Note: the PDK is modified. The flow below ran on ASAP7 with modified .lib files, in which the cells' delays, pin capacitances and power were randomly rescaled. The results are therefore not those of the original ASAP7. The other PDK files (.lef, .gds, wire RC) are unchanged.

`config.mk`:
```
export PLATFORM = asap7
export DESIGN_NAME = dma_route_ctrl
export DESIGN_NICKNAME = d
export VERILOG_FILES = /design/src/rtl/dma_route_pkg.sv /design/src/rtl/dma_route_chan.sv /design/src/rtl/dma_route_ctrl.sv
export SDC_FILE = /design/constraint.sdc
export NUM_CORES = 1
export LEC_CHECK = 0
export BC_NLDM_LIB_FILES = /design/modified/asap7sc7p5t_AO_RVT_FF_nldm_211120.lib /design/modified/asap7sc7p5t_INVBUF_RVT_FF_nldm_220122.lib /design/modified/asap7sc7p5t_OA_RVT_FF_nldm_211120.lib /design/modified/asap7sc7p5t_SIMPLE_RVT_FF_nldm_211120.lib /design/modified/asap7sc7p5t_SEQ_RVT_FF_nldm_220123.lib
export BUFFER_PORTS_ARGS = -buffer_cell BUFx2_ASAP7_75t_R
export CAP_MARGIN = 20
export CELL_PAD_IN_SITES_DETAIL_PLACEMENT = 1
export CELL_PAD_IN_SITES_GLOBAL_PLACEMENT = 1
export CORE_ASPECT_RATIO = 1.4
export CORE_MARGIN = 1.2
export CORE_UTILIZATION = 25
export CORNER = BC
export DETAILED_ROUTE_END_ITERATION = 10
export GPL_TIMING_DRIVEN = 0
export PLACE_DENSITY = 0.79
export SYNTH_ARGS = -nofsm -noshare
export SYNTH_HDL_FRONTEND = slang
export SYNTH_HIERARCHICAL = 1
export SYNTH_MINIMUM_KEEP_SIZE = 0
export SYNTH_SLANG_ARGS = --single-unit
export TNS_END_PERCENT = 50
```
`constraint.sdc`:
```
# times in ps, capacitances in fF
create_clock -name i_clk -period 140 [get_ports i_clk]
set_input_delay 7 -clock i_clk [delete_from_list [all_inputs] [get_ports i_clk]]
set_output_delay 7 -clock i_clk [all_outputs]
set_load 1 [all_outputs]
```
`src/rtl/dma_route_pkg.sv`:
```
// Shared constants and width helpers for the DMA routing controller.
// Modules build their own sel_t / cnt_t typedefs from these width helpers.
package dma_route_pkg;

   // Address map used by the DMA master: top nibble selects the region.
   localparam logic [31:0] DMA_ADDR_MASK    = 32'hF000_0000;
   localparam logic [31:0] SAURIA_DMA_BASE  = 32'h1000_0000;

   function automatic int sel_width(input int num_ports);
      return (num_ports > 1) ? $clog2(num_ports) : 1;
   endfunction

   function automatic int cnt_width(input int max_trans);
      return $clog2(max_trans + 1);
   endfunction

endpackage

```
`src/rtl/dma_route_chan.sv`:
```
// One address channel (AW or AR): decode, stall gating, select hold,
// outstanding counter and current-port tracking.
module dma_route_chan
   import dma_route_pkg::*;
#(
   parameter int ADDR_WIDTH = 32,
   parameter int NUM_PORTS = 2,
   parameter logic [NUM_PORTS*ADDR_WIDTH-1:0] PORT_BASE = '0,
   parameter logic [NUM_PORTS*ADDR_WIDTH-1:0] PORT_MASK = '0,
   parameter int DEFAULT_PORT = NUM_PORTS - 1,
   parameter int MAX_TRANS = 8,
   localparam int SEL_WIDTH = sel_width(NUM_PORTS),
   localparam int CNT_WIDTH = cnt_width(MAX_TRANS)
) (
   input  logic                  i_clk,
   input  logic                  i_rst,
   input  logic                  i_valid,
   input  logic [ADDR_WIDTH-1:0] i_addr,
   output logic                  o_ready,
   output logic                  o_valid,
   input  logic                  i_ready,
   output logic [SEL_WIDTH-1:0]  o_sel,
   input  logic                  i_done,
   output logic                  o_busy,
   output logic                  o_miss_acc,
   output logic                  o_underflow
);

   typedef logic [SEL_WIDTH-1:0] sel_t;
   typedef logic [CNT_WIDTH-1:0] cnt_t;

   localparam cnt_t CNT_MAX = cnt_t'(MAX_TRANS);
   localparam sel_t SEL_DEF = sel_t'(DEFAULT_PORT);

   logic [NUM_PORTS-1:0] match;
   sel_t                 tgt;
   logic                 miss;
   logic                 stall;
   logic                 accept;
   cnt_t                 cnt_reg, cnt_next;
   sel_t                 cur_port_reg;
   sel_t                 sel_reg;

   generate
      for (genvar gi = 0; gi < NUM_PORTS; gi++) begin : g_match
         assign match[gi] = (i_addr & PORT_MASK[gi*ADDR_WIDTH +: ADDR_WIDTH])
                            == PORT_BASE[gi*ADDR_WIDTH +: ADDR_WIDTH];
      end
   endgenerate

   // Scan downwards so the lowest matching port is the last one written.
   always_comb begin
      tgt  = SEL_DEF;
      miss = 1'b1;
      for (int p = NUM_PORTS - 1; p >= 0; p--) begin
         if (match[p]) begin
            tgt  = sel_t'(p);
            miss = 1'b0;
         end
      end
   end

   // Registered count only: a done in this cycle frees the slot next cycle.
   assign stall  = ((cnt_reg != '0) && (tgt != cur_port_reg)) || (cnt_reg == CNT_MAX);
   assign o_valid = i_valid & ~stall;
   assign o_ready = i_ready & ~stall;
   assign o_sel   = i_valid ? tgt : sel_reg;
   assign accept  = o_valid & i_ready;

   always_comb begin
      cnt_next = cnt_reg;
      if (accept && !i_done) begin
         cnt_next = cnt_reg + cnt_t'(1);
      end else if (!accept && i_done && (cnt_reg != '0)) begin
         cnt_next = cnt_reg - cnt_t'(1);
      end
   end

   always_ff @(posedge i_clk or posedge i_rst) begin
      if (i_rst) begin
         cnt_reg      <= '0;
         cur_port_reg <= '0;
         sel_reg      <= '0;
      end else begin
         cnt_reg <= cnt_next;
         sel_reg <= o_sel;
         if (accept) begin
            cur_port_reg <= tgt;
         end
      end
   end

   assign o_busy      = (cnt_reg != '0);
   assign o_miss_acc  = accept & miss;
   assign o_underflow = i_done & ~accept & (cnt_reg == '0);

endmodule

```
`src/rtl/dma_route_ctrl.sv`:
```
// Routes DMA AW/AR requests onto an N-port AXI demux, stalling port
// switches while transactions are in flight; holds sticky error flags.
module dma_route_ctrl
   import dma_route_pkg::*;
#(
   parameter int ADDR_WIDTH = 32,
   parameter int NUM_PORTS = 2,
   parameter logic [NUM_PORTS*ADDR_WIDTH-1:0] PORT_BASE = '0,
   parameter logic [NUM_PORTS*ADDR_WIDTH-1:0] PORT_MASK = '0,
   parameter int DEFAULT_PORT = NUM_PORTS - 1,
   parameter int MAX_TRANS = 8,
   localparam int SEL_WIDTH = sel_width(NUM_PORTS),
   localparam int CNT_WIDTH = cnt_width(MAX_TRANS)
) (
   input  logic                  i_clk,
   input  logic                  i_rst,
   input  logic                  i_aw_valid,
   input  logic [ADDR_WIDTH-1:0] i_aw_addr,
   output logic                  o_aw_ready,
   output logic                  o_aw_valid,
   input  logic                  i_aw_ready,
   output logic [SEL_WIDTH-1:0]  o_aw_sel,
   input  logic                  i_b_done,
   input  logic                  i_ar_valid,
   input  logic [ADDR_WIDTH-1:0] i_ar_addr,
   output logic                  o_ar_ready,
   output logic                  o_ar_valid,
   input  logic                  i_ar_ready,
   output logic [SEL_WIDTH-1:0]  o_ar_sel,
   input  logic                  i_r_done,
   input  logic                  i_err_clr,
   output logic                  o_aw_busy,
   output logic                  o_ar_busy,
   output logic                  o_decerr,
   output logic                  o_underflow
);

   logic aw_miss_acc, ar_miss_acc;
   logic aw_underflow, ar_underflow;
   logic decerr_reg, underflow_reg;

   dma_route_chan #(
      .ADDR_WIDTH   (ADDR_WIDTH),
      .NUM_PORTS    (NUM_PORTS),
      .PORT_BASE    (PORT_BASE),
      .PORT_MASK    (PORT_MASK),
      .DEFAULT_PORT (DEFAULT_PORT),
      .MAX_TRANS    (MAX_TRANS)
   ) u_aw_chan (
      .i_clk       (i_clk),
      .i_rst       (i_rst),
      .i_valid     (i_aw_valid),
      .i_addr      (i_aw_addr),
      .o_ready     (o_aw_ready),
      .o_valid     (o_aw_valid),
      .i_ready     (i_aw_ready),
      .o_sel       (o_aw_sel),
      .i_done      (i_b_done),
      .o_busy      (o_aw_busy),
      .o_miss_acc  (aw_miss_acc),
      .o_underflow (aw_underflow)
   );

   dma_route_chan #(
      .ADDR_WIDTH   (ADDR_WIDTH),
      .NUM_PORTS    (NUM_PORTS),
      .PORT_BASE    (PORT_BASE),
      .PORT_MASK    (PORT_MASK),
      .DEFAULT_PORT (DEFAULT_PORT),
      .MAX_TRANS    (MAX_TRANS)
   ) u_ar_chan (
      .i_clk       (i_clk),
      .i_rst       (i_rst),
      .i_valid     (i_ar_valid),
      .i_addr      (i_ar_addr),
      .o_ready     (o_ar_ready),
      .o_valid     (o_ar_valid),
      .i_ready     (i_ar_ready),
      .o_sel       (o_ar_sel),
      .i_done      (i_r_done),
      .o_busy      (o_ar_busy),
      .o_miss_acc  (ar_miss_acc),
      .o_underflow (ar_underflow)
   );

   // A new error event beats a simultaneous clear so it is never lost.
   always_ff @(posedge i_clk or posedge i_rst) begin
      if (i_rst) begin
         decerr_reg    <= 1'b0;
         underflow_reg <= 1'b0;
      end else begin
         if (aw_miss_acc || ar_miss_acc) begin
            decerr_reg <= 1'b1;
         end else if (i_err_clr) begin
            decerr_reg <= 1'b0;
         end
         if (aw_underflow || ar_underflow) begin
            underflow_reg <= 1'b1;
         end else if (i_err_clr) begin
            underflow_reg <= 1'b0;
         end
      end
   end

   assign o_decerr    = decerr_reg;
   assign o_underflow = underflow_reg;

endmodule

```
`asap7_excerpts/config.mk`:
```
# Excerpt of asap7/config.mk
# The design's config.mk overrides what is set with ?=.
export DONT_USE_CELLS          = *x1p*_ASAP7* *xp*_ASAP7*
export DONT_USE_CELLS          += SDF* ICG*
export PLACE_DENSITY ?= 0.60
export MIN_ROUTING_LAYER       ?= M2
export MIN_CLK_ROUTING_LAYER   ?= M4
export MAX_ROUTING_LAYER       ?= M7
```
`asap7_excerpts/tech.lef`:
```
# Excerpt of asap7/lef/asap7_tech_1x_201209.lef
LAYER M1
  TYPE ROUTING ;
  DIRECTION VERTICAL ;
  PITCH 0.036 ;
  WIDTH 0.018 ;
END M1
LAYER M2
  TYPE ROUTING ;
  DIRECTION HORIZONTAL ;
  WIDTH 0.018 ;
  PITCH 0.045 0.036 ;
END M2
LAYER M3
  TYPE ROUTING ;
  DIRECTION VERTICAL ;
  PITCH 0.036 ;
  WIDTH 0.018 ;
END M3
LAYER M4
  TYPE ROUTING ;
  DIRECTION HORIZONTAL ;
  PITCH 0.048 ;
  WIDTH 0.024 ;
END M4
LAYER M5
  TYPE ROUTING ;
  DIRECTION VERTICAL ;
  PITCH 0.048 ;
  WIDTH 0.024 ;
END M5
LAYER M6
  TYPE ROUTING ;
  DIRECTION HORIZONTAL ;
  PITCH 0.064 ;
  WIDTH 0.032 ;
END M6
LAYER M7
  TYPE ROUTING ;
  DIRECTION VERTICAL ;
  PITCH 0.064 ;
  WIDTH 0.032 ;
  TYPE ROUTING ;
  DIRECTION VERTICAL ;
END M7
# Excerpt of asap7/lef/asap7sc7p5t_28_R_1x_220121a.lef
SITE asap7sc7p5t
  CLASS CORE ;
  SIZE 0.054 BY 0.270 ;
END asap7sc7p5t
```
`asap7_excerpts/setRC.tcl`:
```
# Excerpt of asap7/setRC.tcl
# Resistance in kohm and capacitance in fF, per um of wire. Final timing uses extracted values instead.
set_layer_rc -layer M2 -resistance 4.62311E-02 -capacitance 1.84542E-01
set_layer_rc -layer M3 -resistance 3.63251E-02 -capacitance 1.53955E-01
set_layer_rc -layer M4 -resistance 2.03083E-02 -capacitance 1.89434E-01
set_layer_rc -layer M5 -resistance 1.93005E-02 -capacitance 1.71593E-01
set_layer_rc -layer M6 -resistance 1.18619E-02 -capacitance 1.76146E-01
set_layer_rc -layer M7 -resistance 1.25311E-02 -capacitance 1.47030E-01
set_wire_rc -signal -resistance 3.23151E-02 -capacitance 1.73323E-01
set_wire_rc -clock -resistance 5.13971E-02 -capacitance 1.44549E-01
```
`asap7_excerpts/modified/cells.lib`:
```
/* modified .lib: these are not the original PDK's values */
/* Excerpt of the modified library that the flow read. Cells: for some kinds of gate, the type with
   the most total area after synthesis (run 1). It also covers part of the worst setup path after
   layout (run 1). Delay tables are given for some arcs of that path, cut to the rows and columns
   near its slews and loads. Of an arc's conditions, only those that set its delay on the path are
   kept. Further tables are examples, with their first few index points only. All files have the
   units and conditions of the first. Other cells, attributes and tables are omitted. */
/* /design/modified/asap7sc7p5t_AO_RVT_FF_nldm_211120.lib (modified) */
library (asap7sc7p5t_AO_RVT_FF_nldm_211120) {
  delay_model : table_lookup;
  capacitive_load_unit (1,ff);
  leakage_power_unit : "1pW";
  time_unit : "1ps";
  voltage_unit : "1V";
  input_threshold_pct_fall : 50;
  input_threshold_pct_rise : 50;
  nom_voltage : 0.77;
  output_threshold_pct_fall : 50;
  output_threshold_pct_rise : 50;
  slew_lower_threshold_pct_fall : 10;
  slew_lower_threshold_pct_rise : 10;
  slew_upper_threshold_pct_fall : 90;
  slew_upper_threshold_pct_rise : 90;
  lu_table_template (delay_template_7x7_x1) {
    variable_1 : input_net_transition;
    variable_2 : total_output_net_capacitance;
  }
  cell (AO22x2_ASAP7_75t_R) {
    area : 0.1458;
    pin (Y) {
      direction : output;
      function : "(A1 * A2) + (B1 * B2)";
      max_capacitance : 92.16;
      timing () {
        related_pin : "B1";
        timing_sense : positive_unate;
        timing_type : combinational;
        when : "(!A1 * A2 * B2)";
        cell_rise (delay_template_7x7_x1) {
          index_1 ("5, 10");
          index_2 ("1.44, 2.88");
          values ( \
            "11.8468, 13.8339", \
            "12.5404, 14.5233" \
          );
        }
      }
    }
    pin (A1) {
      direction : input;
      capacitance : 0.790332;
    }
    pin (A2) {
      direction : input;
      capacitance : 0.858971;
    }
    pin (B1) {
      direction : input;
      capacitance : 0.840946;
    }
    pin (B2) {
      direction : input;
      capacitance : 0.895297;
    }
  }
  cell (AOI211x1_ASAP7_75t_R) {
    area : 0.17496;
    leakage_power () {
      value : 23.2215;
    }
    pin (Y) {
      direction : output;
      function : "(!A1 * !B * !C) + (!A2 * !B * !C)";
      max_capacitance : 46.08;
    }
    pin (A1) {
      direction : input;
      capacitance : 1.26376;
    }
    pin (A2) {
      direction : input;
      capacitance : 1.37586;
    }
    pin (B) {
      direction : input;
      capacitance : 1.3456;
    }
    pin (C) {
      direction : input;
      capacitance : 1.46236;
    }
  }
}
/* /design/modified/asap7sc7p5t_INVBUF_RVT_FF_nldm_220122.lib (modified) */
library (asap7sc7p5t_INVBUF_RVT_FF_nldm_211120) {
  lu_table_template (delay_template_7x7_x1) {
    variable_1 : input_net_transition;
    variable_2 : total_output_net_capacitance;
  }
  power_lut_template (power_template_7x7_x1) {
    variable_1 : input_transition_time;
    variable_2 : total_output_net_capacitance;
  }
  cell (BUFx2_ASAP7_75t_R) {
    area : 0.0729;
    leakage_power () {
      value : 75.6714;
    }
    pin (Y) {
      direction : output;
      function : "A";
      max_capacitance : 92.16;
      timing () {
        related_pin : "A";
        timing_sense : positive_unate;
        timing_type : combinational;
        cell_rise (delay_template_7x7_x1) {
          index_1 ("5, 10, 20");
          index_2 ("1.44, 2.88");
          values ( \
            "9.23976, 10.905", \
            "10.35, 12.011", \
            "12.3175, 13.9681" \
          );
        }
      }
    }
    pin (A) {
      direction : input;
      capacitance : 0.698221;
    }
  }
  cell (INVx1_ASAP7_75t_R) {
    area : 0.04374;
    leakage_power () {
      value : 21.2005;
    }
    pin (Y) {
      direction : output;
      function : "!A";
      max_capacitance : 46.08;
      timing () {
        related_pin : "A";
        timing_sense : negative_unate;
        timing_type : combinational;
        cell_rise (delay_template_7x7_x1) {
          index_1 ("5, 10, 20");
          index_2 ("0.72, 1.44");
          values ( \
            "4.42733, 6.11076", \
            "5.68724, 7.54427", \
            "7.47025, 9.93696" \
          );
        }
      }
      internal_power () {
        related_pin : "A";
        rise_power (power_template_7x7_x1) {
          index_1 ("5, 10, 20");
          index_2 ("0.72, 1.44, 2.88");
          values ( \
            "0.132697, 0.136666, 0.139922", \
            "0.127764, 0.130153, 0.13257", \
            "0.129487, 0.130421, 0.131199" \
          );
        }
      }
    }
    pin (A) {
      direction : input;
      capacitance : 0.656367;
    }
  }
}
/* /design/modified/asap7sc7p5t_OA_RVT_FF_nldm_211120.lib (modified) */
library (asap7sc7p5t_OA_RVT_FF_nldm_211120) {
  lu_table_template (delay_template_7x7_x1) {
    variable_1 : input_net_transition;
    variable_2 : total_output_net_capacitance;
  }
  cell (OA211x2_ASAP7_75t_R) {
    area : 0.11664;
    leakage_power () {
      value : 53.8363;
    }
    pin (Y) {
      direction : output;
      function : "(A1 * B * C) + (A2 * B * C)";
      max_capacitance : 92.16;
      timing () {
        related_pin : "A1";
        timing_sense : positive_unate;
        timing_type : combinational;
        cell_fall (delay_template_7x7_x1) {
          index_1 ("5, 10, 20");
          index_2 ("1.44, 2.88");
          values ( \
            "19.4395, 21.8617", \
            "20.3423, 22.7763", \
            "22.2175, 24.6367" \
          );
        }
      }
    }
    pin (A1) {
      direction : input;
      capacitance : 0.714339;
    }
    pin (A2) {
      direction : input;
      capacitance : 0.752953;
    }
    pin (B) {
      direction : input;
      capacitance : 0.576862;
    }
    pin (C) {
      direction : input;
      capacitance : 0.590385;
    }
  }
}
/* /design/modified/asap7sc7p5t_SIMPLE_RVT_FF_nldm_211120.lib (modified) */
library (asap7sc7p5t_SIMPLE_RVT_FF_nldm_250407) {
  lu_table_template (delay_template_7x7) {
    variable_1 : input_net_transition;
    variable_2 : total_output_net_capacitance;
  }
  power_lut_template (power_template_7x7) {
    variable_1 : input_transition_time;
    variable_2 : total_output_net_capacitance;
  }
  cell (AND2x2_ASAP7_75t_R) {
    area : 0.08748;
    cell_leakage_power : 49.3503;
    leakage_power () {
      value : 49.3503;
    }
    pin (Y) {
      direction : output;
      function : "(A * B)";
      max_capacitance : 92.16;
    }
    pin (A) {
      direction : input;
      capacitance : 0.763461;
    }
    pin (B) {
      direction : input;
      capacitance : 0.778965;
    }
  }
  cell (AND3x1_ASAP7_75t_R) {
    area : 0.08748;
    pin (Y) {
      direction : output;
      function : "(A * B * C)";
      max_capacitance : 46.08;
      timing () {
        related_pin : "B";
        timing_sense : positive_unate;
        timing_type : combinational;
        cell_rise (delay_template_7x7) {
          index_1 ("20, 40");
          index_2 ("0.72, 1.44");
          values ( \
            "13.7055, 15.5335", \
            "15.5956, 17.473" \
          );
        }
      }
    }
    pin (A) {
      direction : input;
      capacitance : 0.881985;
    }
    pin (B) {
      direction : input;
      capacitance : 0.826803;
    }
    pin (C) {
      direction : input;
      capacitance : 0.871313;
    }
  }
  cell (FAx1_ASAP7_75t_R) {
    area : 0.20412;
    cell_leakage_power : 95.9838;
    leakage_power () {
      value : 95.9838;
    }
    pin (CON) {
      direction : output;
      function : "(!A * !B) + (!A * !CI) + (!B * !CI)";
      max_capacitance : 46.08;
      timing () {
        related_pin : "CI";
        timing_sense : negative_unate;
        timing_type : combinational;
        when : "(!A * B)";
        cell_rise (delay_template_7x7) {
          index_1 ("5, 10, 20");
          index_2 ("0.72, 1.44, 2.88");
          values ( \
            "12.6663, 16.3156, 23.4325", \
            "14.0062, 17.6791, 24.8471", \
            "16.903, 20.5594, 27.7349" \
          );
        }
      }
    }
    pin (SN) {
      direction : output;
      function : "(A * B * !CI) + (A * !B * CI) + (!A * B * CI) + (!A * !B * !CI)";
      max_capacitance : 46.08;
    }
    pin (A) {
      direction : input;
      capacitance : 2.00241;
    }
    pin (B) {
      direction : input;
      capacitance : 2.19714;
    }
    pin (CI) {
      direction : input;
      capacitance : 1.61826;
    }
  }
  cell (NAND3x2_ASAP7_75t_R) {
    area : 0.2916;
    cell_leakage_power : 163.744;
    leakage_power () {
      value : 163.744;
    }
    pin (Y) {
      direction : output;
      function : "(!A) + (!B) + (!C)";
      max_capacitance : 92.16;
      timing () {
        related_pin : "B";
        timing_sense : negative_unate;
        timing_type : combinational;
        cell_fall (delay_template_7x7) {
          index_1 ("20, 40");
          index_2 ("2.88, 5.76");
          values ( \
            "9.32222, 12.2613", \
            "11.0126, 14.5793" \
          );
        }
      }
      internal_power () {
        related_pin : "C";
        rise_power (power_template_7x7) {
          index_1 ("5, 10");
          index_2 ("1.44, 2.88");
          values ( \
            "1.27719, 1.27904", \
            "1.25741, 1.26164" \
          );
        }
      }
    }
    pin (A) {
      direction : input;
      capacitance : 3.52714;
    }
    pin (B) {
      direction : input;
      capacitance : 3.44155;
    }
    pin (C) {
      direction : input;
      capacitance : 3.19311;
    }
  }
  cell (NOR2x1_ASAP7_75t_R) {
    area : 0.08748;
    cell_leakage_power : 32.111;
    leakage_power () {
      value : 32.111;
    }
    pin (Y) {
      direction : output;
      function : "(!A * !B)";
      max_capacitance : 46.08;
      timing () {
        related_pin : "A";
        timing_sense : negative_unate;
        timing_type : combinational;
        cell_rise (delay_template_7x7) {
          index_1 ("5, 10");
          index_2 ("0.72, 1.44");
          values ( \
            "7.68816, 9.82867", \
            "9.06912, 11.278" \
          );
        }
      }
    }
    pin (A) {
      direction : input;
      capacitance : 0.980496;
    }
    pin (B) {
      direction : input;
      capacitance : 0.993771;
    }
  }
  cell (OR3x1_ASAP7_75t_R) {
    area : 0.08748;
    cell_leakage_power : 66.9822;
    leakage_power () {
      value : 66.9822;
    }
    pin (Y) {
      direction : output;
      function : "(A) + (B) + (C)";
      max_capacitance : 46.08;
      timing () {
        related_pin : "A";
        timing_sense : positive_unate;
        timing_type : combinational;
        cell_rise (delay_template_7x7) {
          index_1 ("5, 10");
          index_2 ("0.72, 1.44, 2.88");
          values ( \
            "8.88712, 10.7388, 14.2096", \
            "10.1391, 11.9931, 15.4705" \
          );
        }
      }
    }
    pin (A) {
      direction : input;
      capacitance : 0.875951;
    }
    pin (B) {
      direction : input;
      capacitance : 0.821671;
    }
    pin (C) {
      direction : input;
      capacitance : 0.865999;
    }
  }
  cell (TIEHIx1_ASAP7_75t_R) {
    area : 0.04374;
    cell_leakage_power : 0.441071;
    leakage_power () {
      value : 0.441071;
    }
    pin (H) {
      direction : output;
      function : "1";
    }
  }
  cell (XNOR2x1_ASAP7_75t_R) {
    area : 0.17496;
    cell_leakage_power : 141.567;
    leakage_power () {
      value : 141.567;
    }
    pin (Y) {
      direction : output;
      function : "(A * B) + (!A * !B)";
      max_capacitance : 46.08;
      timing () {
        related_pin : "B";
        timing_sense : positive_unate;
        timing_type : combinational;
        when : "A";
        cell_rise (delay_template_7x7) {
          index_1 ("5, 10, 20");
          index_2 ("0.72, 1.44, 2.88");
          values ( \
            "11.601, 12.7722, 14.7607", \
            "12.3505, 13.5182, 15.5097", \
            "13.7453, 14.9254, 16.9326" \
          );
        }
      }
    }
    pin (A) {
      direction : input;
      capacitance : 2.26965;
    }
    pin (B) {
      direction : input;
      capacitance : 2.29397;
    }
  }
}
/* /design/modified/asap7sc7p5t_SEQ_RVT_FF_nldm_220123.lib (modified) */
library (asap7sc7p5t_SEQ_RVT_FF_nldm_220123) {
  lu_table_template (delay_template_7x7) {
    variable_1 : input_net_transition;
    variable_2 : total_output_net_capacitance;
  }
  power_lut_template (passive_power_template_7x1) {
    variable_1 : input_transition_time;
  }
  cell (DFFASRHQNx1_ASAP7_75t_R) {
    area : 0.37908;
    leakage_power () {
      value : 165.884;
    }
    pin (QN) {
      direction : output;
      function : "IQN";
      max_capacitance : 46.08;
      timing () {
        related_pin : "CLK";
        timing_sense : non_unate;
        timing_type : rising_edge;
        cell_rise (delay_template_7x7) {
          index_1 ("5, 10, 20");
          index_2 ("2.88, 5.76");
          values ( \
            "30.5616, 36.949", \
            "31.57, 37.9562", \
            "33.3571, 39.7453" \
          );
        }
      }
    }
    pin (CLK) {
      direction : input;
      capacitance : 0.588688;
      internal_power () {
        when : "(!D * !RESETN * !SETN * !QN)";
        rise_power (passive_power_template_7x1) {
          index_1 ("5, 10");
          values ( \
            "0.18732, 0.18461" \
          );
        }
      }
    }
    pin (D) {
      direction : input;
      capacitance : 0.729412;
    }
    pin (RESETN) {
      direction : input;
      capacitance : 0.939404;
    }
    pin (SETN) {
      direction : input;
      capacitance : 1.36242;
    }
    ff (IQN,IQNN) {
      clear : "!SETN";
      clocked_on : "CLK";
      next_state : "!D";
      preset : "!RESETN";
    }
  }
}
```
Results with the modified .lib:
Use of the excerpt's cells after synthesis (run 1)
- instances and area (cell type ; number ; area (sq um)):
    DFFASRHQNx1 ; 12 ; 4.549
    NAND3x2 ; 2 ; 0.583
    INVx1 ; 13 ; 0.569
    OA211x2 ; 4 ; 0.467
    OR3x1 ; 5 ; 0.437
    FAx1 ; 2 ; 0.408
    AND2x2 ; 4 ; 0.350
    AOI211x1 ; 2 ; 0.350
    NOR2x1 ; 4 ; 0.350
    XNOR2x1 ; 2 ; 0.350
    AND3x1 ; 2 ; 0.175
    BUFx2 ; 2 ; 0.146
    TIEHIx1 ; 3 ; 0.131
    types not in the excerpt (14) ; 29 ; 3.426
    total ; 86 ; 12.291

Slew, load and delay along the final worst setup path (run 1)
Loads are pin plus wire capacitance. Wire resistance can move a delay away from a plain table lookup.
- path type: flip-flop to flip-flop
- clock arrival at the launching flip-flop: 21.4 ps
- arcs (cell type ; pins ; edges ; wire delay to the input (ps) ; input transition (ps) ; fanout ; load capacitance (fF) ; cell delay (ps) ; output arrival (ps)):
    DFFASRHQNx1 ; CLK -> QN ; rise -> rise ; 0.0 ; 12.0 ; 2 ; 4.70 ; 35.7 ; 57.1
    NAND3x2 ; B -> Y ; rise -> fall ; 0.6 ; 26.3 ; 3 ; 3.00 ; 9.9 ; 67.6
    OA211x2 ; A1 -> Y ; fall -> fall ; 0.2 ; 13.8 ; 2 ; 2.70 ; 23.1 ; 90.9
    FAx1 ; CI -> CON ; fall -> rise ; 0.2 ; 12.6 ; 2 ; 1.70 ; 19.7 ; 110.8
    AND3x1 ; B -> Y ; rise -> rise ; 0.1 ; 32.3 ; 1 ; 0.94 ; 15.4 ; 126.3
    AO22x2 ; B1 -> Y ; rise -> rise ; 0.1 ; 7.5 ; 1 ; 2.53 ; 13.6 ; 139.9
    XNOR2x1 ; B -> Y ; rise -> rise ; 0.3 ; 9.6 ; 1 ; 0.77 ; 12.4 ; 152.6
- arrival: 152.6 ps
- data required time: 152.7 ps
- slack: 0.1 ps

Results with the modified .lib:
==> metrics.log, run 1 <==
[metrics] Highest Signal Layer: M5
[metrics] CTS clk-pin slew, worst paths: 12 ps
[metrics] total leakage power: 6.75 nW
[metrics] I/O pins: 83
[metrics] growth of design area from synthesis to finish: 38.9%
[metrics] max-cap viol count: 0
[metrics] first-pass GRT wire length: 442 um
[metrics] clock tree skew after final layout: 1.52 ps
[metrics] Initial Util: 26.0%
[metrics] Power Density: 38,100 nW/um2
[metrics] remaining routing DRC violations: 0
[metrics] wirelength, routed: 258 um
[metrics] endpoints failing hold: 0
[metrics] required time at the worst-slack endpoint: 153 ps
[metrics] Ant. Diodes: 0
[metrics] Setup crit end kind: flip-flop
[metrics] WL M3: 156 um
[metrics] CTS Sinks: 12
[metrics] area of combinational cells with multiple inputs: 6.55 um2
[metrics] Clk Latency, worst-skew pair: 22 ps
[metrics] synthesis-stage register bit count: 12
[metrics] routability-driven placement congestion ratio: 0.475
[metrics] cell area after synthesis: 12.3 um2
[metrics] remaining global-route overflow: 0
[metrics] area taken by flip-flops and latches: 4.55 um2
[metrics] worst reg-to-reg path cell count: 6
[metrics] number of global-route vias before repair: 962
[metrics] top cells by area, synth: DFFASRHQNx1_ASAP7_75t_R (37%), NAND3x2_ASAP7_75t_R (4.7%), INVx1_ASAP7_75t_R (4.6%)
[metrics] min cycle time layout: 140 ps
[metrics] number of vias per cell after detailed routing: 4.68
[metrics] post-detailed-route count of antenna-violating nets: 0
[metrics] CTS root buffer: BUFx2_ASAP7_75t_R
[metrics] cell count after synthesis: 86
[metrics] global-route usage over all layers: 3.93%
[metrics] critical path launch point type: flip-flop
[metrics] top cell type by total area after synthesis: DFFASRHQNx1_ASAP7_75t_R
[metrics] horizontal extent of the die: 8.33 um
[metrics] overall die area: 89.0 um2
[metrics] commonest register cell after synthesis: DFFASRHQNx1_ASAP7_75t_R
[metrics] Seq/Total Area, Yosys: 37.0%
[metrics] detailed-router iteration count before antenna repair: 2
[metrics] Tightest Hold Check Type: input pin to async pin
[metrics] area of placed instances: 15.8 um2
[metrics] critical path fanouts, max: 3
[metrics] per-cell routed wire length: 1.37 um
[metrics] transition at the pin with the smallest max-transition slack: 33.5 ps
[metrics] number of inserted filler cells in the final layout: 294
[metrics] die height: 10.7 um
[metrics] status: finished clean
[metrics] data arrival at the endpoint of the critical path: 153 ps
[metrics] drt initial violations: 25
[metrics] maximum count of clock buffers along a single path: 2
[metrics] Worst Hold Margin: 3.14 ps
[metrics] number of CTS-inserted buffers: 3
[metrics] port buffer count: 18
[metrics] Final nets: 206
[metrics] number of synthesis warnings: 34
[metrics] Final Cell Area: 17.1 um2
[metrics] via count: 885
[metrics] Reg-to-Reg End: u_aw_chan/cnt_reg[2]
[metrics] number of distinct library cells after synthesis: 27
[metrics] core outline area: 47.2 um2
[metrics] period utilization: 99.9%
[metrics] setup slack of the worst register-to-register path: 0.1 ps
[metrics] ratio of cells with drive above 1 in the final layout: 50.4%
[metrics] Max Clk Rate: 7.15 GHz
[metrics] standard-cell row count: 30
[metrics] routed length on M2: 77 um
[metrics] share of flip-flops with an asynchronous set or reset: 100%
[metrics] largest net degree at the start of global routing: 7
[metrics] TritonCTS clock tree: done
[metrics] unrepaired setup endpoints after global routing: yes
[metrics] start of the worst register-to-register path: u_aw_chan/cnt_reg[1]
[metrics] most instantiated cells after synthesis: INVx1_ASAP7_75t_R (13), DFFASRHQNx1_ASAP7_75t_R (12), OR3x1_ASAP7_75t_R (5)
[metrics] level count of the clock H-tree: 1
[metrics] Mean Syn Cell Area: 0.143 um2
[metrics] total setup violations reported at the end of the flow: 0
[metrics] estimated wirelength of the detail-placed design: 207 um
[metrics] total length of routed M4 wires: 14 um
[metrics] count of pins over their slew limit: 0
[metrics] cell with the most instances after synthesis: INVx1_ASAP7_75t_R
[metrics] highest ir drop seen on vdd: 8310 uV
[metrics] area share of the largest cell type after synthesis: 37.0%
[metrics] startpoint-to-endpoint class of the critical path: flip-flop to flip-flop
[metrics] Max-Slew Margin vs Limit: 89.5%
-- cell usage in the layout (no fill, tap or decap) --
cell	n
NOR3x1_ASAP7_75t_R	2
AND4x1_ASAP7_75t_R	2
OA21x2_ASAP7_75t_R	4
OR3x2_ASAP7_75t_R	1
TIELOx1_ASAP7_75t_R	2
XNOR2x1_ASAP7_75t_R	2
OA211x2_ASAP7_75t_R	4
NAND3x2_ASAP7_75t_R	2
AO21x2_ASAP7_75t_R	2
BUFx3_ASAP7_75t_R	9
AO22x2_ASAP7_75t_R	2
AND3x1_ASAP7_75t_R	2
NOR2x1_ASAP7_75t_R	4
OR5x1_ASAP7_75t_R	2
AND2x4_ASAP7_75t_R	2
OR2x2_ASAP7_75t_R	2
NAND2x2_ASAP7_75t_R	2
FAx1_ASAP7_75t_R	2
BUFx2_ASAP7_75t_R	27
INVx8_ASAP7_75t_R	2
AOI211x1_ASAP7_75t_R	2
INVx1_ASAP7_75t_R	13
TIEHIx1_ASAP7_75t_R	12
OR3x1_ASAP7_75t_R	5
XNOR2x2_ASAP7_75t_R	2
OAI21x1_ASAP7_75t_R	2
DFFASRHQNx1_ASAP7_75t_R	12
AND2x2_ASAP7_75t_R	4
-- power breakdown --
part / internal (mW) / switching, mW / total (mW)
Clock: 0.0193 / 0.0449 / 0.0642
Sequential: 0.107 / 0.0839 / 0.191
Combinational: 0.168 / 0.227 / 0.395
-- worst max-delay path by stage --
stage / from / to / slack (ps) / cells past startpoint
detailed placement: u_ar_chan/cnt_reg[0] / u_ar_chan/cnt_reg[1] / -20 / 5
floorplan: u_ar_chan/cnt_reg[0] / u_ar_chan/cnt_reg[1] / -10 / 5
CTS: u_ar_chan/cnt_reg[0] / u_ar_chan/cnt_reg[2] / -2 / 6
global placement: u_ar_chan/cnt_reg[0] / u_ar_chan/cnt_reg[1] / -17 / 5
finish: u_aw_chan/cnt_reg[1] / u_aw_chan/cnt_reg[2] / 0.1 / 6
global route: u_aw_chan/cnt_reg[2] / u_aw_chan/cnt_reg[2] / -4 / 6
-- metrics by stage --
step / power [mW] / setup slack, ps / std cells / util, % / TNS [ps]
floorplan: 0.476 / -10.3 / 95 / - / -36.1
global route: 0.681 / -4.40 / 189 / 36.1 / -15.8
CTS: 0.651 / -2.13 / 188 / 36.0 / -4.00
detailed placement: 0.537 / -19.5 / 173 / 33.4 / -71.5
global placement: 0.525 / -16.7 / 173 / 33.4 / -63.1
finish: 0.650 / 0.128 / 189 / 36.1 / 0
-- area by class of cell --
class                      instances  area share, %
multi-input combinational         52           38.3
sequential                        12           26.6
timing repair buffer              31           14.0
tap                               60           10.2
inverter                          15           5.04
tie                               14           3.59
clock buffer                       3           1.28
buffer                             2          0.854
-- critical path: stages, from the launching register on --
cell	delay [ps]
DFFASRHQNx1_ASAP7_75t_R	36
NAND3x2_ASAP7_75t_R	10
OA211x2_ASAP7_75t_R	23
FAx1_ASAP7_75t_R	20
AND3x1_ASAP7_75t_R	15
AO22x2_ASAP7_75t_R	14
XNOR2x1_ASAP7_75t_R	12
-- timing repair --
action                                 in CTS  in global routing
gates resized for setup                     1                  0
hold buffers                                4                  0
setup buffers                               8                  1
setup endpoints to repair                   4                  4
endpoints found under the hold margin      14                  0
pin swaps                                   4                  2
-- layer usage --
metal  vias up  track usage, %
M1         344               -
M2         490            6.49
M3          37            9.77
M4          14            1.22
M5           0            1.25
M6           0               0
M7           -               0
-- cell families (layout without fill, tap and decap cells) --
group	count (synthesis)	in the layout	synth area share [%]
xor+xnor	4	4	5.46
fa+ha+maj	2	2	3.32
compound gates	16	16	15.7
other cells	5	14	1.78
buf+inv	17	51	8.19
simple gates	30	30	28.6
flops	12	12	37.0
Note: power is estimated with default switching activity, not from simulation.
==> run 2: changes to the inputs <==
CORE_UTILIZATION = 30   (was 25)
PLACE_DENSITY = 0.88   (was 0.79)
clock period = 180 ps   (was 140 ps; I/O delays follow)
Results with the modified .lib:
==> run 2 against run 1 <==
Net effect:
- count of clock-buffer cells in the layout stayed put
- critical path depth stayed put
- die area is 13% lower
- global-route usage is 0.16 points higher
- clock skew is 0.13 ps higher
==> metrics.log, run 2 (synthesized netlist as in run 1, its figures left out) <==
[metrics] status: finished clean
[metrics] start point of the critical path: u_ar_chan/cnt_reg[0]
[metrics] routability-driven placement congestion ratio: 0.473
[metrics] Reg-to-Reg End: u_ar_chan/cnt_reg[2]
[metrics] capturing instance or port of the critical path: u_ar_chan/cnt_reg[2]
[metrics] Max Clk Rate: 6.16 GHz
[metrics] remaining routing DRC violations: 0
[metrics] port buffer count: 18
[metrics] post-detailed-route count of antenna-violating nets: 0
[metrics] post-cts sizing count: 0
[metrics] total setup violations reported at the end of the flow: 0
[metrics] start of the worst register-to-register path: u_ar_chan/cnt_reg[0]
[metrics] count of pins over their slew limit: 0
[metrics] standard-cell row count: 27
[metrics] critical path fanouts, max: 7
[metrics] data arrival at the endpoint of the critical path: 175 ps
[metrics] detailed-router iteration count before antenna repair: 2
[metrics] remaining global-route overflow: 0
[metrics] number of CTS-inserted buffers: 3
[metrics] per-cell routed wire length: 1.37 um
[metrics] unrepaired setup endpoints after global routing: no
[metrics] ratio of cells with drive above 1 in the final layout: 45.0%
[metrics] Tightest Hold Check Type: input pin to async pin
[metrics] Power, Total: 465 uW
[metrics] setup slack of the worst register-to-register path: 18 ps
[metrics] Clk Latency, worst-skew pair: 22 ps
[metrics] startpoint-to-endpoint class of the critical path: flip-flop to flip-flop
[metrics] Worst Hold Margin: 3.72 ps
[metrics] global-route usage over all layers: 4.09%
[metrics] final standard cell utilization of the core: 41.3%
[metrics] Ant. Diodes: 0
[metrics] Setup crit end kind: flip-flop
[metrics] first-pass GRT wire length: 409 um
[metrics] Initial Util: 31.5%
[metrics] die height: 9.97 um
[metrics] core outline area: 39.0 um2
[metrics] slowest library cell on the worst path: DFFASRHQNx1_ASAP7_75t_R
[metrics] total placed cells including tap cells: 167
[metrics] final cell count without fillers: 174
[metrics] max incr delay on CP: 46 ps
[metrics] endpoints failing hold: 0
[metrics] estimated wirelength of the detail-placed design: 205 um
[metrics] CTS Sinks: 12
[metrics] most frequent standard cell in the layout excluding fill and tap cells: BUFx2_ASAP7_75t_R
[metrics] M3 demand-to-capacity share in global routing: 9.47%
[metrics] total leakage power: 6.12 nW
[metrics] drt initial violations: 11
[metrics] most used cells in the layout excluding fill and tap cells: BUFx2_ASAP7_75t_R (27), INVx1_ASAP7_75t_R (13), DFFASRHQNx1_ASAP7_75t_R (12), TIEHIx1_ASAP7_75t_R (12), OR3x1_ASAP7_75t_R (5)
[metrics] Power Density: 28,900 nW/um2
[metrics] overall die area: 77.9 um2
[metrics] CTS root buffer: BUFx2_ASAP7_75t_R
[metrics] transition at the pin with the smallest max-transition slack: 49.2 ps
[metrics] number of global-route vias before repair: 911
[metrics] highest ir drop seen on vdd: 7240 uV
[metrics] I/O pins: 83
[metrics] TritonCTS clock tree: done
[metrics] Max-Slew Margin vs Limit: 84.6%
[metrics] growth of design area from synthesis to finish: 30.8%
[metrics] largest net degree at the start of global routing: 8
[metrics] M4 track demand over resource in global routing: 1.79%
[metrics] number of vias per cell after detailed routing: 4.80
[metrics] maximum count of clock buffers along a single path: 2
[metrics] Post-CTS Hold Buffers: 4
[metrics] worst reg-to-reg path cell count: 6
[metrics] level count of the clock H-tree: 1
[metrics] list of cells traversed by the critical path: NAND3x2 > OA211x2 > FAx1 > AND3x1 > AO22x1 > XNOR2x1
[metrics] min cycle time layout: 162 ps
[metrics] clock tree skew after final layout: 1.65 ps
[metrics] Final nets: 197
[metrics] M2 Resource Use GR: 7.00%
[metrics] busiest layer in global routing: M3
[metrics] horizontal extent of the die: 7.81 um
[metrics] critical path launch point type: flip-flop
[metrics] via count: 836
[metrics] required time at the worst-slack endpoint: 192 ps
[metrics] max-cap viol count: 0
[metrics] Post-CTS Setup Repair Bufs: 0
[metrics] period utilization: 90.2%
[metrics] post-route setup TNS: 0 ps
[metrics] CTS clk-pin slew, worst paths: 13 ps
[metrics] wirelength, routed: 238 um
==> run 2: changes by cell type in the layout (fill, tap and decap cells not counted) <==
cell | previous run | this run
AO22x2_ASAP7_75t_R | 2 | 0
BUFx3_ASAP7_75t_R | 9 | 0
AO22x1_ASAP7_75t_R | 0 | 2
==> run 2: worst min path at each step <==
stage                                       to  depth (start not counted)  slack (ps)
after floorplan                       o_decerr                          1           2
after global placement             o_underflow                          2          13
after detailed placement           o_underflow                          2          13
after CTS                    u_ar_chan/sel_reg                          3           4
after global routing      u_ar_chan/cnt_reg[0]                          3           4
final                     u_ar_chan/cnt_reg[3]                          3           4
==> run 2: final cells by class <==
type | instances | area (um2)
multi-input combinational | 52 | 6.52
timing repair buffer | 22 | 1.60
tap | 54 | 1.57
inverter | 15 | 0.860
fill | 266 | 22.9
sequential | 12 | 4.55
tie | 14 | 0.612
buffer | 2 | 0.146
clock buffer | 3 | 0.219
==> run 2: per-layer routing <==
metal,share of wire (%),wire length (um)
M2,30,72
M3,57,136
M4,8.0,19
M5,3.8,9
M6,0,0
M7,0,0
==> run 2: worst max-delay path: cells and delay by family, from the launching register on <==
family | cells | cell delay [ps]
flops | 1 | 46
compound gates | 2 | 41
simple gates | 2 | 28
fa+ha+maj | 1 | 21
xor+xnor | 1 | 13
==> run 2: power breakdown <==
part | leakage, nW | switching [mW] | internal (mW)
logic | 4.81 | 0.115 | 0.103
clock network | 0.114 | 0.0365 | 0.0151
registers | 1.19 | 0.111 | 0.0836
==> run 2: metrics by stage <==
stage | area, um2 | worst slack [ps]
after floorplan | 12.7 | 28.9
after global placement | 15.6 | 23.2
after detailed placement | 15.6 | 20.2
after CTS | 16.1 | 18.3
after global routing | 16.1 | 12.2
final | 16.1 | 17.6
==> run 3: changes to the inputs <==
CORE_UTILIZATION = 29   (was 30)
SYNTH_HIERARCHICAL = default   (was 1)
SYNTH_MINIMUM_KEEP_SIZE = default   (was 0)
Results with the modified .lib:
==> run 3 against run 2 <==
Net effect:
- fmax down 5.7%
- critical endpoint is now u_aw_chan.cnt_reg[1]
- sequential power down 37%
- area after synthesis down 4.3%
- design area down 0.45%
- synthesized cell count is 2.3% higher
- setup slack lost 9.9 ps
- clock skew about the same
- register-to-register slack got worse by 9.9 ps
- worst hold slack got worse by 2.8 ps
==> metrics.log, run 3 <==
[metrics] standard-cell row count: 27
[metrics] top cells by area, synth: DFFASRHQNx1_ASAP7_75t_R (35%), NAND3x1_ASAP7_75t_R (5.5%), NAND2x1_ASAP7_75t_R (4.5%)
[metrics] clock tree skew after final layout: 1.65 ps
[metrics] overall die area: 77.3 um2
[metrics] number of global-route vias before repair: 911
[metrics] area share of the largest cell type after synthesis: 35.4%
[metrics] die height: 9.94 um
[metrics] Setup crit end kind: flip-flop
[metrics] worst reg-to-reg path cell count: 8
[metrics] largest net degree at the start of global routing: 12
[metrics] Sw Ratio: 56.3%
[metrics] count of pins over their slew limit: 0
[metrics] global-route usage over all layers: 4.27%
[metrics] required time at the worst-slack endpoint: 193 ps
[metrics] Max-Slew Margin vs Limit: 78.6%
[metrics] level count of the clock H-tree: 1
[metrics] min cycle time layout: 172 ps
[metrics] endpoints failing hold: 0
[metrics] Clk Latency, worst-skew pair: 22 ps
[metrics] drt initial violations: 15
[metrics] internal power: 222 uW
[metrics] part of the power in registers: 24.0%
[metrics] Ant. Diodes: 0
[metrics] CTS root buffer: BUFx2_ASAP7_75t_R
[metrics] cell count after synthesis: 88
[metrics] total setup violations reported at the end of the flow: 0
[metrics] max-cap viol count: 0
[metrics] wirelength, routed: 262 um
[metrics] slowest library cell on the worst path: DFFASRHQNx1_ASAP7_75t_R
[metrics] period utilization: 95.7%
[metrics] fraction of power consumed by the clock network: 10.4%
[metrics] remaining routing DRC violations: 0
[metrics] growth of design area from synthesis to finish: 36.1%
[metrics] transition at the pin with the smallest max-transition slack: 68.6 ps
[metrics] CTS clk-pin slew, worst paths: 13 ps
[metrics] Power Density: 31,700 nW/um2
[metrics] top cell type by total area after synthesis: DFFASRHQNx1_ASAP7_75t_R
[metrics] number of synthesis warnings: 1
[metrics] via count: 905
[metrics] horizontal extent of the die: 7.78 um
[metrics] max incr delay on CP: 32 ps
[metrics] Mean Syn Cell Area: 0.134 um2
[metrics] core outline area: 38.6 um2
[metrics] critical path fanouts, max: 6
[metrics] Initial Util: 30.5%
[metrics] highest ir drop seen on vdd: 9130 uV
[metrics] number of CTS-inserted buffers: 3
[metrics] list of cells traversed by the critical path: BUFx6f > NAND3x2 > OA211x2 > BUFx3 > FAx1 > INVx1 > NAND2x1 > AND4x1
[metrics] I/O pins: 83
[metrics] Seq/Total Area, Yosys: 35.4%
[metrics] pre-CTS setup slack: -7.97 ps
[metrics] post-route setup TNS: 0 ps
[metrics] ratio of cells with drive above 1 in the final layout: 41.6%
[metrics] setup slack after layout: 7.72 ps
[metrics] port buffer count: 16
[metrics] unrepaired setup endpoints after global routing: no
[metrics] synthesis-stage register bit count: 11
[metrics] data arrival at the endpoint of the critical path: 185 ps
[metrics] first-pass GRT wire length: 418 um
[metrics] Tightest Hold Check Type: input pin to flip-flop
[metrics] combinational fraction of design power: 65.6%
[metrics] most frequent standard cell in the layout excluding fill and tap cells: BUFx2_ASAP7_75t_R
[metrics] TritonCTS clock tree: done
[metrics] CTS Sinks: 11
[metrics] number of distinct library cells after synthesis: 31
[metrics] startpoint-to-endpoint class of the critical path: flip-flop to flip-flop
[metrics] per-cell routed wire length: 1.46 um
[metrics] most used cells in the layout excluding fill and tap cells: BUFx2_ASAP7_75t_R (24), INVx1_ASAP7_75t_R (11), DFFASRHQNx1_ASAP7_75t_R (11), TIEHIx1_ASAP7_75t_R (11), BUFx3_ASAP7_75t_R (7)
[metrics] post-detailed-route count of antenna-violating nets: 0
[metrics] cell area after synthesis: 11.8 um2
[metrics] status: finished clean
[metrics] Final nets: 201
[metrics] number of vias per cell after detailed routing: 5.06
[metrics] commonest register cell after synthesis: DFFASRHQNx1_ASAP7_75t_R
[metrics] Max Clk Rate: 5.80 GHz
[metrics] detailed-router iteration count before antenna repair: 2
[metrics] share of flip-flops with an asynchronous set or reset: 100%
[metrics] total leakage power: 6.14 nW
[metrics] cell with the most instances after synthesis: DFFASRHQNx1_ASAP7_75t_R
[metrics] maximum count of clock buffers along a single path: 2
[metrics] routability-driven placement congestion ratio: 0.459
[metrics] most instantiated cells after synthesis: DFFASRHQNx1_ASAP7_75t_R (11), INVx1_ASAP7_75t_R (10), NAND2x1_ASAP7_75t_R (6)
[metrics] Worst Hold Path Cells: 2
[metrics] estimated wirelength of the detail-placed design: 207 um
[metrics] net switching power: 286 uW
[metrics] remaining global-route overflow: 0
[metrics] critical path launch point type: flip-flop
run 3: power by group through the flow:
stage / combinational [mW] / clock [mW] / sequential, mW
final: 0.333 / 0.0526 / 0.122
after global routing: 0.350 / 0.0566 / 0.126
after CTS: 0.322 / 0.0532 / 0.124
after detailed placement: 0.292 / 0 / 0.131
after global placement: 0.282 / 0 / 0.130
after floorplan: 0.254 / 0 / 0.126
run 3: path summary, 6_finish.rpt:
path / from / endpoint / slack [ps]
setup / recovery: u_aw_chan.cnt_reg[0] / u_aw_chan.cnt_reg[1] / 8
hold / removal: i_aw_valid / u_aw_chan.sel_reg / 1
setup reg to reg: u_aw_chan.cnt_reg[0] / u_aw_chan.cnt_reg[1] / 8
hold reg to reg: u_ar_chan.sel_reg / u_ar_chan.sel_reg / 29
max in group asynchronous: i_rst / u_aw_chan.cnt_reg[2] / 165
min in group asynchronous: i_rst / u_ar_chan.cnt_reg[2] / 4
run 3: kinds of logic after synthesis:
family,Yosys count,share of synthesized area [%]
adders and majority gates,2,3.47
and+or+nand+nor,36,30.2
buffers and inverters,17,8.80
DFF,11,35.4
other,2,0.743
AOI/OAI and AO/OA,17,17.1
xor gates and xnor gates,3,4.21
run 3: metrics by stage:
| step | hold WS (ps) | power (mW) | area (um2) | util, % | std cells |
|---|---|---|---|---|---|
| global route | 0.924 | 0.532 | 16.0 | 41.5 | 179 |
| floorplan | 10.6 | 0.380 | 12.2 | - | 98 |
| finish | 0.950 | 0.508 | 16.0 | 41.5 | 179 |
| global placement | 21.8 | 0.412 | 14.9 | 38.7 | 168 |
| CTS | 0.591 | 0.500 | 15.6 | 40.4 | 175 |
| detailed placement | 21.9 | 0.424 | 14.9 | 38.7 | 168 |
run 3: layer usage:
metal	share of wire [%]	routed length (um)	track usage, %
M7	0	0	0
M3	56	147	9.65
M6	0	0	0
M4	4.6	12	0.655
M2	35	92	7.69
M5	3.8	10	2.52
run 3: final cells by class:
class / count / area [um2]
Buffer: 7 / 0.671
Clock buffer: 3 / 0.219
Clock inverter: 1 / 0.0437
Fill cell: 258 / 22.6
Inverter: 10 / 0.437
Multi-Input combinational cell: 58 / 6.60
Sequential cell: 11 / 4.17
Tap cell: 54 / 1.57
Tie cell: 12 / 0.525
Timing Repair Buffer: 23 / 1.76
run 3: repair_timing:
item                                   CTS  global route
pin swaps                                2             2
gates resized for setup                  2             1
setup buffers                            2             4
gates cloned                             0             0
endpoints found under the hold margin    1             0
setup endpoints to repair                2             2
hold buffers                             1             0
run 3: worst max-delay path: cells and delay by family (launching register included):
family                   cells  cell delay [ps]
adder cells (fa/ha/maj)      1               30
flip-flops                   1               32
buffers and inverters        3               39
AO/OA/AOI/OAI                1               19
AND/OR/NAND/NOR              3               40
